[config.mk]
export PLATFORM = ihp-sg13g2
export DESIGN_NAME = ccff_loader
export DESIGN_NICKNAME = d
export VERILOG_FILES = /design/src/rtl/ccff_pkg.sv /design/src/rtl/ccff_readback_cap.sv /design/src/rtl/ccff_loader.sv
export SDC_FILE = /design/constraint.sdc
export NUM_CORES = 1
export LEC_CHECK = 0
export BUFFER_PORTS_ARGS = -buffer_cell sg13g2_buf_2
export CAP_MARGIN = 10
export CORE_ASPECT_RATIO = 1.1
export CORE_MARGIN = 20
export CORE_UTILIZATION = 35
export CTS_BUF_LIST = sg13g2_buf_4
export DETAILED_ROUTE_END_ITERATION = 12
export HOLD_SLACK_MARGIN = 0.12
export SLEW_MARGIN = 40
export SYNTH_ARGS = -nofsm -noshare
export SYNTH_HDL_FRONTEND = slang
export SYNTH_SLANG_ARGS = --single-unit
export TNS_END_PERCENT = 5
[constraint.sdc]
create_clock -name prog_clk -period 1.1 [get_ports prog_clk]
set_input_delay 0 -clock prog_clk [delete_from_list [all_inputs] [get_ports prog_clk]]
set_output_delay 0 -clock prog_clk [all_outputs]
set_load 0.005 [all_outputs]
[src/rtl/ccff_pkg.sv]
// Shared types for the configuration-chain loader: FSM state, debug view,
// and the bitstream word width also used by the bitstream DMA.
package ccff_pkg;

    localparam int unsigned CCFF_WORD_W_DEFAULT = 32;

    typedef enum logic [1:0] {
        IDLE   = 2'd0,
        FETCH  = 2'd1,
        SHIFT  = 2'd2,
        FINISH = 2'd3
    } ccff_state_t;

    typedef struct packed {
        ccff_state_t state;
        logic        tail;
    } ccff_dbg_t;

    // Index width that stays at least one bit wide for degenerate sizes.
    function automatic int unsigned ccff_idx_w(input int unsigned n);
        return (n > 1) ? $clog2(n) : 1;
    endfunction

endpackage

[src/rtl/ccff_readback_cap.sv]
// Tail deserialiser: packs bits leaving the chain MSB-first into words and
// emits a left-aligned, zero-padded partial word when flushed.
module ccff_readback_cap
    import ccff_pkg::*;
#(
    parameter int unsigned WORD_W = CCFF_WORD_W_DEFAULT
) (
    input  logic              clk,
    input  logic              rst_n,
    input  logic              sample_en,
    input  logic              sample_bit,
    input  logic              flush,
    output logic              rb_valid,
    output logic [WORD_W-1:0] rb_data
);

    localparam int unsigned CNT_W = $clog2(WORD_W + 1);

    logic [WORD_W-1:0] cap_q;
    logic [WORD_W-1:0] cap_nxt;
    logic [WORD_W-1:0] aligned;
    logic [CNT_W-1:0]  cnt_q;
    logic [CNT_W-1:0]  cnt_nxt;
    logic [CNT_W-1:0]  pad;
    logic              emit;

    always_comb begin
        cap_nxt = (cap_q << 1) | WORD_W'(sample_bit);
        cnt_nxt = cnt_q + 1'b1;
        pad     = CNT_W'(WORD_W) - cnt_nxt;
        aligned = cap_nxt << pad;
        emit    = sample_en & ((cnt_nxt == CNT_W'(WORD_W)) | flush);
    end

    // Collector is cleared on every emit so a partial word never carries stale bits.
    always_ff @(posedge clk or negedge rst_n) begin
        if (!rst_n) begin
            cap_q    <= '0;
            cnt_q    <= '0;
            rb_valid <= 1'b0;
            rb_data  <= '0;
        end else begin
            rb_valid <= emit;
            if (emit) begin
                rb_data <= aligned;
                cap_q   <= '0;
                cnt_q   <= '0;
            end else if (sample_en) begin
                cap_q <= cap_nxt;
                cnt_q <= cnt_nxt;
            end
        end
    end

endmodule

[src/rtl/ccff_loader.sv]
// Serialises bitstream words MSB-first into the configuration chain head.
// Define CCFF_LOADER_READBACK_EN to add tail capture (rb_valid/rb_data).
module ccff_loader
    import ccff_pkg::*;
#(
    parameter int unsigned WORD_W    = CCFF_WORD_W_DEFAULT,
    parameter int unsigned CHAIN_LEN = 1024
) (
    input  logic              prog_clk,
    input  logic              prog_reset_n,
    input  logic              start,
    output logic              busy,
    output logic              done,
    input  logic              s_valid,
    output logic              s_ready,
    input  logic [WORD_W-1:0] s_data,
    output logic              ccff_head,
    output logic              ccff_shift_en,
    input  logic              ccff_tail,
`ifdef CCFF_LOADER_READBACK_EN
    output logic              rb_valid,
    output logic [WORD_W-1:0] rb_data,
`endif
    output ccff_dbg_t         dbg
);

    // Stream handshake: a word moves on a prog_clk edge where s_valid and
    // s_ready are both high; s_ready depends only on state, never on s_valid.

    localparam int unsigned CNT_W = $clog2(CHAIN_LEN + 1);
    localparam int unsigned IDX_W = ccff_idx_w(WORD_W);
    localparam logic [CNT_W-1:0] LAST_BIT = CNT_W'(CHAIN_LEN - 1);
    localparam logic [IDX_W-1:0] LAST_IDX = IDX_W'(WORD_W - 1);

    ccff_state_t       state_q;
    ccff_state_t       state_nxt;
    logic [CNT_W-1:0]  bit_cnt_q;
    logic [IDX_W-1:0]  bit_idx_q;
    logic [WORD_W-1:0] sreg_q;
    logic              in_shift;
    logic              last_word_bit;
    logic              last_chain_bit;
    logic              accept;

    always_ff @(posedge prog_clk or negedge prog_reset_n) begin
        if (!prog_reset_n) begin
            state_q <= IDLE;
        end else begin
            state_q <= state_nxt;
        end
    end

    always_comb begin
        state_nxt      = state_q;
        in_shift       = (state_q == SHIFT);
        last_word_bit  = (bit_idx_q == LAST_IDX);
        last_chain_bit = (bit_cnt_q == LAST_BIT);
        busy           = (state_q != IDLE);
        done           = (state_q == FINISH);
        ccff_shift_en  = in_shift;
        ccff_head      = in_shift & sreg_q[WORD_W-1];
        // Refill is offered on a word's last bit only if chain bits remain.
        s_ready        = (state_q == FETCH) | (in_shift & last_word_bit & ~last_chain_bit);
        accept         = s_valid & s_ready;
        case (state_q)
            IDLE:   if (start) state_nxt = FETCH;
            FETCH:  if (s_valid) state_nxt = SHIFT;
            SHIFT: begin
                if (last_chain_bit) begin
                    state_nxt = FINISH;
                end else if (last_word_bit) begin
                    state_nxt = s_valid ? SHIFT : FETCH;
                end
            end
            FINISH: state_nxt = IDLE;
            default: state_nxt = IDLE;
        endcase
    end

    // Bit counter only advances in SHIFT, so it stops at CHAIN_LEN and never wraps.
    always_ff @(posedge prog_clk or negedge prog_reset_n) begin
        if (!prog_reset_n) begin
            bit_cnt_q <= '0;
            bit_idx_q <= '0;
            sreg_q    <= '0;
        end else begin
            if ((state_q == IDLE) && start) begin
                bit_cnt_q <= '0;
                bit_idx_q <= '0;
            end
            if (in_shift) begin
                bit_cnt_q <= bit_cnt_q + 1'b1;
            end
            if (accept) begin
                sreg_q    <= s_data;
                bit_idx_q <= '0;
            end else if (in_shift) begin
                sreg_q    <= sreg_q << 1;
                bit_idx_q <= bit_idx_q + 1'b1;
            end
        end
    end

    assign dbg = {state_q, ccff_tail};

`ifdef CCFF_LOADER_READBACK_EN
    ccff_readback_cap #(
        .WORD_W (WORD_W)
    ) u_readback_cap (
        .clk        (prog_clk),
        .rst_n      (prog_reset_n),
        .sample_en  (ccff_shift_en),
        .sample_bit (ccff_tail),
        .flush      (ccff_shift_en & last_chain_bit),
        .rb_valid   (rb_valid),
        .rb_data    (rb_data)
    );
`endif

endmodule

# Yosys cells after proc, flatten, opt, wreduce, memory -nomap -nowiden

Index checks and enable logic that the tools add are counted.

Register bits after elaboration: 50
Bits of input ports: 37
Output and inout port bits: 8

Add/subtract/negate cells: 2
Equality and inequality tests: 8
Multiplexer cells: 13
Bitwise operators: 6
Reductions and logical operators: 7

Operators by type and width:

| cell                                             | number |
|---|---|
| 2-to-1 mux 32 bit                                | 2 |
| 2-to-1 mux 11 bit                                | 2 |
| 2-to-1 mux 5 bit                                 | 3 |
| adder 11 x 1 -> 11 bit (second input constant)   | 1 |
| == test 11 x 10 -> 1 bit (second input constant) | 1 |
| 2-to-1 mux 2 bit                                 | 5 |
| case mux 2 bit (4 select lines)                  | 1 |
| nonzero test 2 bit                               | 3 |
| adder 5 x 1 -> 5 bit (second input constant)     | 1 |
| == test 5 bit (second input constant)            | 1 |
| bitwise AND 1 bit                                | 4 |
| == test 2 bit (second input constant)            | 2 |
| != test 2 bit (second input constant)            | 2 |
| != test 3 x 1 -> 1 bit (second input constant)   | 1 |
| AND reduction 3 bit                              | 1 |
| nonzero test 3 bit                               | 1 |
| == test 2 x 1 -> 1 bit (second input constant)   | 1 |
| zero test 2 bit                                  | 1 |
| logical AND 1 bit                                | 1 |
| NOT 1 bit                                        | 1 |
| bitwise OR 1 bit                                 | 1 |

# Logic depth before layout (Yosys ltp)

Gate-level depths: netlist (run 1).

Word-level depth: 6
Depth in mapped cells: 8
Mapped depth without buffers: 5

# Worst setup path before layout (run 1)

OpenSTA, ideal clock, no wires.

Path type: register -> register
Start point: reg bit_idx_q[0]
End point: reg sreg_q[1]
Setup time: 0.122 ns
Data arrival time: 1.032 ns
Required time: 0.978 ns
Slack: -0.053 ns
Cell stages (with the launch flop): 8
Path buffers: 3
Period minus slack after synthesis: 1.153 ns
Cell sequence: dfrbpq_1 > buf_8 > and4_1 > nand3_1 > a221oi_1 > buf_4 > buf_16 > mux2_1

Longest elaborated chain between the ends: 6
Elaborated cells on any way between the ends: 7

RTL lines:

| element                                                 | line              | RTL |
|---|---|---|
| start, declared                                         | ccff_loader.sv:38 | `logic [IDX_W-1:0] bit_idx_q;` |
| start signal, assigned                                  | ccff_loader.sv:99 | `bit_idx_q <= bit_idx_q + 1'b1;` |
| == test 5 bit *                                         | ccff_loader.sv:56 | `last_word_bit = (bit_idx_q == LAST_IDX);` |
| bitwise AND 1 bit * (2 in series)                       | ccff_loader.sv:63 | `s_ready = (state_q == FETCH) \| (in_shift & last_word_bit & ~last_chain_bit);` |
| bitwise OR 1 bit *                                      | ccff_loader.sv:63 |  |
| bitwise AND 1 bit *                                     | ccff_loader.sv:64 | `accept = s_valid & s_ready;` |
| 2-to-1 mux 32 bit or nonzero test 2 bit (tied branches) | n/a               |  |
| end signal, assigned                                    | ccff_loader.sv:95 | `sreg_q <= s_data;` |
| end signal, assigned                                    | ccff_loader.sv:98 | `sreg_q <= sreg_q << 1;` |
| end, declared                                           | ccff_loader.sv:39 | `logic [WORD_W-1:0] sreg_q;` |

Mark *: on every way between the ends. The rest lies on a longest branch, timed or not.
A chain may end at the register's enable or synchronous reset.

# Worst setup path in the final report (run 1)

Start point: reg bit_idx_q[0]
End point: reg sreg_q[14]

Same word-level chain as after synthesis.

==> results of run 1 <==
cell type report:
type | instances | area, µm²
Sequential cell | 50 | 2460
Inverter | 9 | 50.8
Multi-Input combinational cell | 157 | 2080
Timing Repair Buffer | 140 | 1570
Fill cell | 744 | 6780
Clock inverter | 6 | 32.7
Clock buffer | 9 | 131
report_power, final:
group	switching, mW	internal, mW
clock network	0.416	0.318
registers	0.243	3.55
logic	1.06	1.70
cells in the mapped netlist:
cell / count / area, µm²
buf_1: 6 / 43.5
nand2_1: 6 / 43.5
or2_1: 2 / 18.1
nor2_1: 5 / 36.3
mux2_1: 63 / 1140
nand2b_1: 5 / 45.4
xnor2_1: 1 / 14.5
o21ai_1: 20 / 181
nand3_1: 13 / 118
buf_2: 4 / 36.3
buf_16: 3 / 136
a221oi_1: 1 / 14.5
inv_1: 8 / 43.5
and2_1: 4 / 36.3
nand2b_2: 1 / 14.5
nor4_1: 1 / 10.9
nor2b_1: 3 / 27.2
a22oi_1: 4 / 43.4
a21oi_1: 7 / 63.5
xor2_1: 1 / 14.5
and4_1: 4 / 58.1
inv_2: 1 / 7.26
buf_4: 2 / 29.0
nand4_1: 3 / 32.7
nand3b_1: 2 / 25.4
and3_1: 3 / 38.1
nor3_1: 4 / 36.3
buf_8: 2 / 47.2
dfrbpq_1: 50 / 2450
a21o_1: 4 / 50.8
sequential cells by signal (all words and copies together) (netlist names):
signal	count
sreg_q	32
state_q	2
bit_idx_q	5
bit_cnt_q	11
through the flow:
stage	setup slack, ns	hold slack [ns]	area (µm²)	setup TNS (ns)	power [mW]
2_1_floorplan	-0.0271	0.0535	4860	-0.813	5.78
5_1_grt	-0.168	0.283	6330	-5.28	7.68
4_1_cts	-0.0923	0.301	6250	-2.27	7.29
3_3_place_gp	-0.0558	0.0000202	5480	-0.982	6.39
3_5_place_dp	-0.0704	0.0000202	5480	-1.76	6.45
6_report	-0.0917	0.311	6330	-2.37	7.28
critical path, cell delays in order (launching register included):
cell and delay, ns:
dfrbpq_2 0.19, and4_1 0.18, nand3_1 0.09, a221oi_1 0.22, buf_8 0.15, buf_8 0.09
mux2_1 0.16
layer usage:
layer	vias to the layer above	part of all wire	global-route usage
Metal2	900	0.58	0.140
Metal4	0	0.014	0
Metal5	-	0	0
Metal3	25	0.40	0.0735
Metal1	1154	-	-
kinds of logic (layout without fill, tap and decap cells):
| logic type | Yosys count | count (layout) | share of synthesized area |
|---|---|---|---|
| compound gates | 36 | 36 | 0.0728 |
| xor+xnor | 2 | 2 | 0.00597 |
| buf+inv | 26 | 164 | 0.0706 |
| flops | 50 | 50 | 0.504 |
| mux | 63 | 63 | 0.235 |
| simple gates | 56 | 56 | 0.111 |
worst paths after layout:
path | from | end | slack (ns) | cells past startpoint
max in group asynchronous | prog_reset_n | sreg_q[10]$_DFFE_PN0P_ | 0.33 | 4
worst min-delay path | s_data[17] | sreg_q[17]$_DFFE_PN0P_ | 0.31 | 3
worst min register to register | bit_cnt_q[10]$_DFFE_PN0P_ | bit_cnt_q[10]$_DFFE_PN0P_ | 0.34 | 2
min in group asynchronous | prog_reset_n | bit_cnt_q[1]$_DFFE_PN0P_ | 0.37 | 2
worst max-delay path | bit_idx_q[0]$_DFFE_PN0P_ | sreg_q[14]$_DFFE_PN0P_ | -0.09 | 6
worst max register to register | bit_idx_q[0]$_DFFE_PN0P_ | sreg_q[14]$_DFFE_PN0P_ | -0.09 | 6
repair_timing:
item                                    CTS  global route
endpoints found under the setup margin   37            47
endpoints found under the hold margin    46             0
gates resized for setup                   2             9
pin swaps                                 3             6
setup buffers                             2             6
hold buffers                             36             0
==> summary.md, run 1 <==
| Metric | Value |
|---|---|
| Worst slew pin tran | 0.317 ns |
| Critical path endpoint category | flop |
| Pleak | 470 nW |
| Max_slew headroom | 0.874 |
| Worst vdd ir | ~15000 µV |
| Fmax | between 0.8 and 0.9 GHz |
| Clock buffer depth | 2 |
| Well Taps | 0 |
| Worst EP required | ~1.2 ns |
| Die area | between 0.02 and 0.025 mm² |
| Layout Utilization | 0.483 |
| Routed vias | roughly 2100 |
| Port-buffer cells | 42 |
| Synth Warn # | 1 |
| Site row count | 31 |
| Count of different cell masters after synthesis | 30 |
| Gpl congestion | approximately 0.5 |
| Cell Count, Final, Fillers Out | about 370 |
| Vias per cell | between 5 and 6 |
| FF+latch count, synth | 50 |
| Setup ws final | -0.0917 ns |
| Core outline area | 0.0131 mm² |
| Detailed-route wire length per cell | 24.1 µm |
| Synth-to-layout area growth | 30.2% |
| Gr usage total | 0.0512 |
| Crit Path Max Fanout | 8 |
| Largest net degree at the start of global routing | 9 |
| Worst skew pair latency | approximately 0.24 ns |
| Metal2 wire length | 5.22 mm |
| Antenna Cells | 0 |
| Share of post-route cells with drive strength above 1 | 0.213 |
| Leading cell type in the layout, fill and taps excluded | mux2_1 |
| Die H | 164 µm |
| WS Path Type | flop to flop |
| Syn nets | 270 |
| Initial antenna violation count | 0 |
| Chip Width | roughly 150 µm |
| First-pass GRT wire length | around 14 mm |
| Final Hold Vio Count | 0 |
| Drt drc | 0 |
| Pins over their fanout limit | 0 |
| Gate Count Post-Synth | 233 |
| Min Tclk post-route | between 1 and 1.5 ns |
| Critical path startpoint category | flop |
| Most frequent cells in the layout | 63 x mux2_1, 52 x buf_2, 46 x dfrbpq_1 |
| RSZ-0062 raised after global routing | yes |
| Grt ovf | 0 |
| Status | finished with violations |
| Sequential area share after synthesis | 0.504 |
| Final ANT Viol Nets | 0 |
| Crit path DAT | around 1.3 ns |
| Clock Skew | between 0.007 and 0.008 ns |
| Initial DRC Count | between 60 and 70 |
| DRT Pass-1 Iters | 4 |
| Top Ports | 45 |
| Hold WC Path Type | primary input to flop |
| CTS H-tree lvls | 3 |
| Pins over their slew limit | 0 |
| DRT Wirelength | slightly below 9 mm |
| Metal4 wire len | 122 µm |
| Layout net count | 404 |
| Mean Syn Cell Area | around 21 µm² |
| Clock sinks | 50 |
| CTS buffer count | 9 |
| Synthesized cell area | ~0.0049 mm² |
| Vias in the first global route | ~2300 |
| # placed instances | approximately 310 |
| Root Buffer | buf_4 |
| P per Cell Area | roughly 1200 mW/mm² |
| Failing checks | negative setup slack |
| Final HPWL DP | between 6 and 7 mm |
| CTS clk-pin slew, worst paths | 0.05 ns |
| Final critical-path share of the clock period | 1.08 |
| Total of max-cap violations | 0 |
| Final setup fails | 31 |
| CTS tree | built |
| Initial Utilization | 0.371 |
| WL Metal3 | ~3.6 mm |
Note: power is estimated with default switching activity, not from simulation.
==> run 2, diff against run 1 <==
- clock period: 1.1 -> 1 ns (I/O delays scaled with it)
==> run 2 against run 1 <==
The flow still finishes with violations (negative setup slack); worst hold slack about the same; die area unchanged; worst setup slack got worse by 0.11 ns; sequential share of layout area down 0.42 points; clock power is 7.9% higher; register-to-register slack worse by 0.11 ns; utilization up 0.53 points; flip-flop and latch count unchanged; wire length is 0.48% lower; first-iteration DRC count grew 13%.
==> summary.md, run 2 (synthesis results as in run 1) <==
| Metric | Value |
|---|---|
| Worst EP required | 1.12 ns (-0.10 ns) |
| Site row count | 31 (unchanged) |
| Min Tclk post-route | 1.20 ns (+0.0119 ns) |
| CTS clk-pin slew, worst paths | 0.05 ns (about the same) |
| Initial antenna violation count | 0 (unchanged) |
| Final ANT Viol Nets | 0 (unchanged) |
| Worst slew pin tran | 0.189 ns (-0.128 ns) |
| Place WS | -0.237 ns (-0.167 ns) |
| Share of post-route cells with drive strength above 1 | 0.226 (+0.0135) |
| Clock Skew | 0.00508 ns (-0.00242 ns) |
| Clock Power Share | 0.098 (-0.003) |
| RSZ-0062 raised after global routing | yes |
| CTS H-tree lvls | 3 (unchanged) |
| Critical path startpoint category | flop |
| Gr usage total | 0.0511 (-0.0000802) |
| Well Taps | 0 (unchanged) |
| Final critical-path share of the clock period | 1.20 (+0.120) |
| Most frequent cells in the layout | 63 x mux2_1, 53 x buf_2, 46 x dfrbpq_1 |
| Gpl congestion | 0.504 (-0.42%) |
| Most used routing layer in global routing | Metal2 |
| Final Hold Vio Count | 0 (unchanged) |
| Antenna Cells | 0 (unchanged) |
| Grt ovf | 0 (unchanged) |
| Critical path endpoint category | flop |
| Vias per cell | 5.56 (-0.87%) |
| Largest regs | sreg_q: 32 flops, bit_cnt_q: 11 flops, bit_idx_q: 5 flops |
| Net Sw Frac | 0.230 (-0.00533) |
| Pleak | 466 nW (-0.90%) |
| Metal2 usage | 0.143 (+0.00263) |
| Reg power frac | 0.514 (-0.007) |
| First-pass GRT wire length | 14.2 mm (-0.85%) |
| Crit Path Max Fanout | 5 (-3) |
| Die area | 0.0249 mm² (unchanged) |
| CTS buffer count | 9 (unchanged) |
| Hold Slack | 0.310 ns (-0.000276 ns) |
| Bufs and invs on worst path | 2 (unchanged) |
| Critical Path, Cell by Cell | and4_1 > nand3_1 > a221oi_1 > buf_2 > buf_8 > mux2_1 |
| P_sw | 1.87 mW (+9.0%) |
| Pins over their fanout limit | 0 (unchanged) |
| Final HPWL DP | 6.41 mm (-0.24%) |
| Delay-heaviest family, CP | simple AND/OR/NAND/NOR gates |
| Slowest stage delay, CP | 0.20 ns (-0.02 ns) |
| Chip Width | 152 µm (unchanged) |
| Worst skew pair latency | 0.24 ns (about the same) |
| Clock sinks | 50 (unchanged) |
| Setup ws final | -0.204 ns (-0.112 ns) |
| Comb power frac | 0.388 (+0.010) |
| Vias in the first global route | 2229 (-1.5%) |
| Number of flip-flops in the largest register | 32 (unchanged) |
| Synth-to-layout area growth | 31.6% |
| Worst vdd ir | 21300 µV (+43%) |
| Layout net count | 404 (unchanged) |
| Initial Utilization | 0.371 (unchanged) |
| Status | finished with violations |
| Slowest CP cell | a221oi_1 |
| DRT Pass-1 Iters | 4 (unchanged) |
| P per Cell Area | 1270 mW/mm² (+10%) |
| Max_slew headroom | 0.925 (+0.0512) |
| Pins over their slew limit | 0 (unchanged) |
| Drt drc | 0 (unchanged) |
| Failing checks | negative setup slack |
| Leading cell type in the layout, fill and taps excluded | mux2_1 |
| WS Path Type | flop to flop |
| Hold WC Path Type | primary input to flop |
| Largest reg by FF count | sreg_q |
| Clock buffer depth | 2 (unchanged) |
| Cell-internal power | 6.25 mW (+12%) |
| Port-buffer cells | 42 (unchanged) |
| Metal4 usage | 0 (unchanged) |
| Largest net degree at the start of global routing | 9 (unchanged) |
| Total of max-cap violations | 0 (unchanged) |
| Fmax | 0.831 GHz (-0.98%) |
| Crit path DAT | 1.32 ns (about the same) |
| Top Ports | 45 (unchanged) |
| CTS tree | built |
| Root Buffer | buf_4 |
| Core outline area | 0.0131 mm² (unchanged) |
| Final setup fails | 32 (+3.2%) |
| DRT Wirelength | 8.90 mm (-0.48%) |
| Initial DRC Count | 78 (+13%) |
| Detailed-route wire length per cell | 24.0 µm (-0.48%) |
| Routed vias | 2061 (-0.87%) |
| Metal3 usage | 0.0713 (-0.00222) |
| Die H | 164 µm (unchanged) |
[run 2: what timing repair did]
item                                    in CTS  in global routing
gates cloned                                 0                  0
pin swaps                                    1                  3
gates resized for setup                     16                  8
setup buffers                                0                  5
endpoints found under the hold margin       44                  0
hold buffers                                36                  0
endpoints found under the setup margin      51                 48
[run 2: stage by stage]
step / std cells / cell area [µm²] / setup TNS [ns] / utilization / total power [mW]
2_1_floorplan: 233 / 4860 / -3.91 / - / 6.36
6_report: 371 / 6390 / -6.09 / 0.488 / 8.12
3_3_place_gp: 315 / 5500 / -6.85 / 0.420 / 6.99
4_1_cts: 366 / 6330 / -6.79 / 0.483 / 8.10
5_1_grt: 371 / 6390 / -9.20 / 0.488 / 8.57
3_5_place_dp: 315 / 5500 / -7.05 / 0.420 / 7.06
[run 2: power groups by stage]
stage | Clock [mW] | Combinational (mW) | Sequential [mW]
floorplan | 0 | 2.20 | 4.16
global placement | 0 | 2.81 | 4.18
detailed placement | 0 | 2.85 | 4.20
CTS | 0.820 | 3.10 | 4.18
global route | 0.899 | 3.43 | 4.24
finish | 0.793 | 3.15 | 4.18
[run 2: path summary, 6_finish.rpt]
kind	from	to	slack, ns	cells past startpoint
setup / recovery	bit_idx_q[3]$_DFFE_PN0P_	sreg_q[28]$_DFFE_PN0P_	-0.20	6
hold / removal	s_data[12]	sreg_q[12]$_DFFE_PN0P_	0.31	3
setup reg to reg	bit_idx_q[3]$_DFFE_PN0P_	sreg_q[28]$_DFFE_PN0P_	-0.20	6
hold reg to reg	bit_cnt_q[8]$_DFFE_PN0P_	bit_cnt_q[8]$_DFFE_PN0P_	0.37	2
max in group asynchronous	prog_reset_n	sreg_q[8]$_DFFE_PN0P_	0.32	4
min in group asynchronous	prog_reset_n	bit_cnt_q[6]$_DFFE_PN0P_	0.38	2
[run 2: final cells by class]
| type | count | area, µm² |
|---|---|---|
| clock buffer | 9 | 131 |
| clock inverter | 6 | 32.7 |
| fill | 754 | 6710 |
| inverter | 9 | 50.8 |
| multi-input combinational | 157 | 2070 |
| sequential | 50 | 2460 |
| timing repair buffer | 140 | 1650 |
[run 2: tightest hold or removal path, delay by kind of cell]
kind	cells	cell delay, ns
buf+inv	2	0.41
mux	1	0.08
[run 2: per-layer routing]
layer	wire length [µm]	vias up
Metal5	0	-
Metal4	118	0
Metal3	3530	26
Metal2	5250	890
Metal1	-	1145
==> run 3, diff against run 2 <==
==> constraint.sdc (replaced) <==
create_clock -name prog_clk -period 1 [get_ports prog_clk]
set_input_delay 0.15 -clock prog_clk [delete_from_list [all_inputs] [get_ports prog_clk]]
set_output_delay 0.15 -clock prog_clk [all_outputs]
set_load 0.005 [all_outputs]
==> run 3 against run 2 <==
The run still ends with negative setup slack unresolved; largest power group unchanged; critical path type is now flop to output pin; die area stayed put; critical path depth stayed put; non-clock buffer count is 9 higher; register-to-register slack worse by 0.04 ns.
==> summary.md, run 3 (synthesis results as in run 1) <==
| Metric | Value |
|---|---|
| Number of flip-flops in the largest register | 32 (unchanged) |
| Bufs and invs on worst path | 2 (unchanged) |
| # placed instances | 320 (+1.6%) |
| Pins over their fanout limit | 0 (unchanged) |
| P per Cell Area | 1280 mW/mm² (+0.87%) |
| Cell Count, Final, Fillers Out | 380 (+2.4%) |
| Leading cell type in the layout, fill and taps excluded | mux2_1 |
| Total Power | 8.57 mW (+5.7%) |
| Setup ws final | -0.256 ns (-0.0525 ns) |
| Share of post-route cells with drive strength above 1 | 0.250 (+0.0236) |
| Worst skew pair latency | 0.23 ns (about the same) |
| Gr usage total | 0.0523 (+0.00116) |
| Final Hold Vio Count | 0 (unchanged) |
| Chip Width | 152 µm (unchanged) |
| Detailed-route wire length per cell | 24.2 µm (+0.88%) |
| Clock sinks | 50 (unchanged) |
| Final setup fails | 36 (+13%) |
| Core outline area | 0.0131 mm² (unchanged) |
| Worst reg2reg startpoint | bit_cnt_q[7]$_DFFE_PN0P_ |
| Most used routing layer in global routing | Metal2 |
| WS Path Type | flop to output pin |
| Hold WC Path Type | primary input to asynchronous set/reset pin |
| Fmax | 0.796 GHz (-4.2%) |
| Clock buffer depth | 2 (unchanged) |
| Worst vdd ir | 10100 µV (-52%) |
| CTS tree | built |
| Setup TNS | -7.39 ns (-1.30 ns) |
| Routed vias | 2161 (+4.9%) |
| Layout net count | 413 (+2.2%) |
| Port-buffer cells | 42 (unchanged) |
| First-pass GRT wire length | 14.7 mm (+3.6%) |
| Metal2 usage | 0.143 (unchanged) |
| Die H | 164 µm (unchanged) |
| Final critical-path share of the clock period | 1.26 (+0.0525) |
| Initial Utilization | 0.371 (unchanged) |
| Slowest CP cell | dfrbpq_2 |
| Drt drc | 0 (unchanged) |
| Initial antenna violation count | 0 (unchanged) |
| Delay-heaviest family, CP | simple AND/OR/NAND/NOR gates |
| Final ANT Viol Nets | 0 (unchanged) |
| Critical path startpoint category | flop |
| Largest regs | sreg_q: 32 flops, bit_cnt_q: 11 flops, bit_idx_q: 5 flops |
| Pleak | 457 nW (-1.8%) |
| Crit path DAT | 1.11 ns (-0.21 ns) |
| Metal3 usage | 0.0753 (+0.00402) |
| Most frequent cells in the layout | 63 x mux2_1, 54 x buf_2, 43 x dfrbpq_1 |
| Well Taps | 0 (unchanged) |
| Max_slew headroom | 0.903 (-0.0214) |
| Crit-path most repeated cell | o21ai_1 |
| CTS H-tree lvls | 3 (unchanged) |
| FF-to-FF setup slack | -0.24 ns (-0.04 ns) |
| DRT Wirelength | 9.19 mm (+3.3%) |
| CTS buffer count | 9 (unchanged) |
| Site row count | 31 (unchanged) |
| Hold Slack | 0.180 ns (-0.130 ns) |
| Largest reg by FF count | sreg_q |
| Status | finished with violations |
| Grt ovf | 0 (unchanged) |
| Root Buffer | buf_4 |
| Initial DRC Count | 62 (-21%) |
| Final HPWL DP | 6.52 mm (+1.8%) |
| Slowest stage delay, CP | 0.19 ns (about the same) |
| Total of max-cap violations | 0 (unchanged) |
| Worst slew pin tran | 0.242 ns (+0.0538 ns) |
| Crit Path Max Fanout | 2 (-3) |
| Failing checks | negative setup slack |
| Worst EP required | 0.85 ns (-0.27 ns) |
| Gpl congestion | 0.506 (+0.50%) |
| DRT Pass-1 Iters | 4 (unchanged) |
| Top Ports | 45 (unchanged) |
| RSZ-0062 raised after global routing | yes |
| Critical path endpoint category | output pin |
| Worst setup path startpoint | bit_cnt_q[1]$_DFFE_PN0P_ |
| Metal4 usage | 0 (unchanged) |
| Clock Skew | 0.00302 ns (-0.00206 ns) |
| Pins over their slew limit | 0 (unchanged) |
| Min Tclk post-route | 1.26 ns (+0.0525 ns) |
| Die area | 0.0249 mm² (unchanged) |
| Vias per cell | 5.69 (+2.4%) |
| Critical Path, Cell by Cell | and4_1 > buf_1 > nand3_1 > o21ai_1 > o21ai_1 > buf_2 |
| Vias in the first global route | 2295 (+3.0%) |
| CTS clk-pin slew, worst paths | 0.05 ns (about the same) |
| Synth-to-layout area growth | 37.8% |
| Largest net degree at the start of global routing | 9 (unchanged) |
| Antenna Cells | 0 (unchanged) |
## run 3: changes by cell type in the layout (fill, tap and decap cells not counted), sizes merged
cell | before | now
buf | 113 | 125
dlygate4sd3 | 36 | 33
## run 3: path summary, 6_finish.rpt
path                                             to  cells after the start
hold reg to reg            bit_cnt_q[8]$_DFFE_PN0P_                      2
setup / recovery                            s_ready                      6
max in group asynchronous    sreg_q[30]$_DFFE_PN0P_                      3
setup reg to reg             sreg_q[12]$_DFFE_PN0P_                      8
hold / removal                sreg_q[4]$_DFFE_PN0P_                      1
min in group prog_clk        state_q[0]$_DFFE_PN0P_                      4
## run 3: layout make-up
cell class                      count  area, µm²
Clock buffer                        9        131
Clock inverter                      6       32.7
Fill cell                         731       6410
Inverter                            9       54.4
Multi-Input combinational cell    157       2080
Sequential cell                    50       2460
Timing Repair Buffer              149       1930
## run 3: metrics by stage
stage                     instance area, µm²  utilization  setup slack (ns)
after floorplan                         4860            -            -0.127
after CTS                               6540        0.499            -0.272
after detailed placement                5590        0.426            -0.198
after global routing                    6700        0.511            -0.372
final                                   6700        0.511            -0.256
after global placement                  5590        0.426            -0.172
## run 3: where the power goes
part / switching [mW] / internal (mW)
sequential: 0.300 / 3.91
combinational: 1.22 / 2.34
clock: 0.453 / 0.350
total: 1.97 / 6.60
## run 3: layer usage
layer,wire length [µm],vias to the layer above
Metal5,7,-
Metal1,-,1164
Metal3,3670,34
Metal2,5440,959
Metal4,71,4
## run 3: worst register-to-register path, stage by stage, from the launching register on
cell and delay (ns):
dfrbpq_1 0.19, buf_1 0.07, buf_1 0.06, and4_1 0.09, and2_1 0.09, a221oi_1 0.21
buf_8 0.16, buf_8 0.09, mux2_1 0.16
## run 3: what timing repair did
item | 4_1_cts | 5_1_grt
hold endpoints to repair | 32 | 0
hold buffers | 33 | 0
gates resized for setup | 28 | 20
cloned | 0 | 0
endpoints found under the setup margin | 55 | 54
setup buffers | 5 | 7
pin swaps | 8 | 12
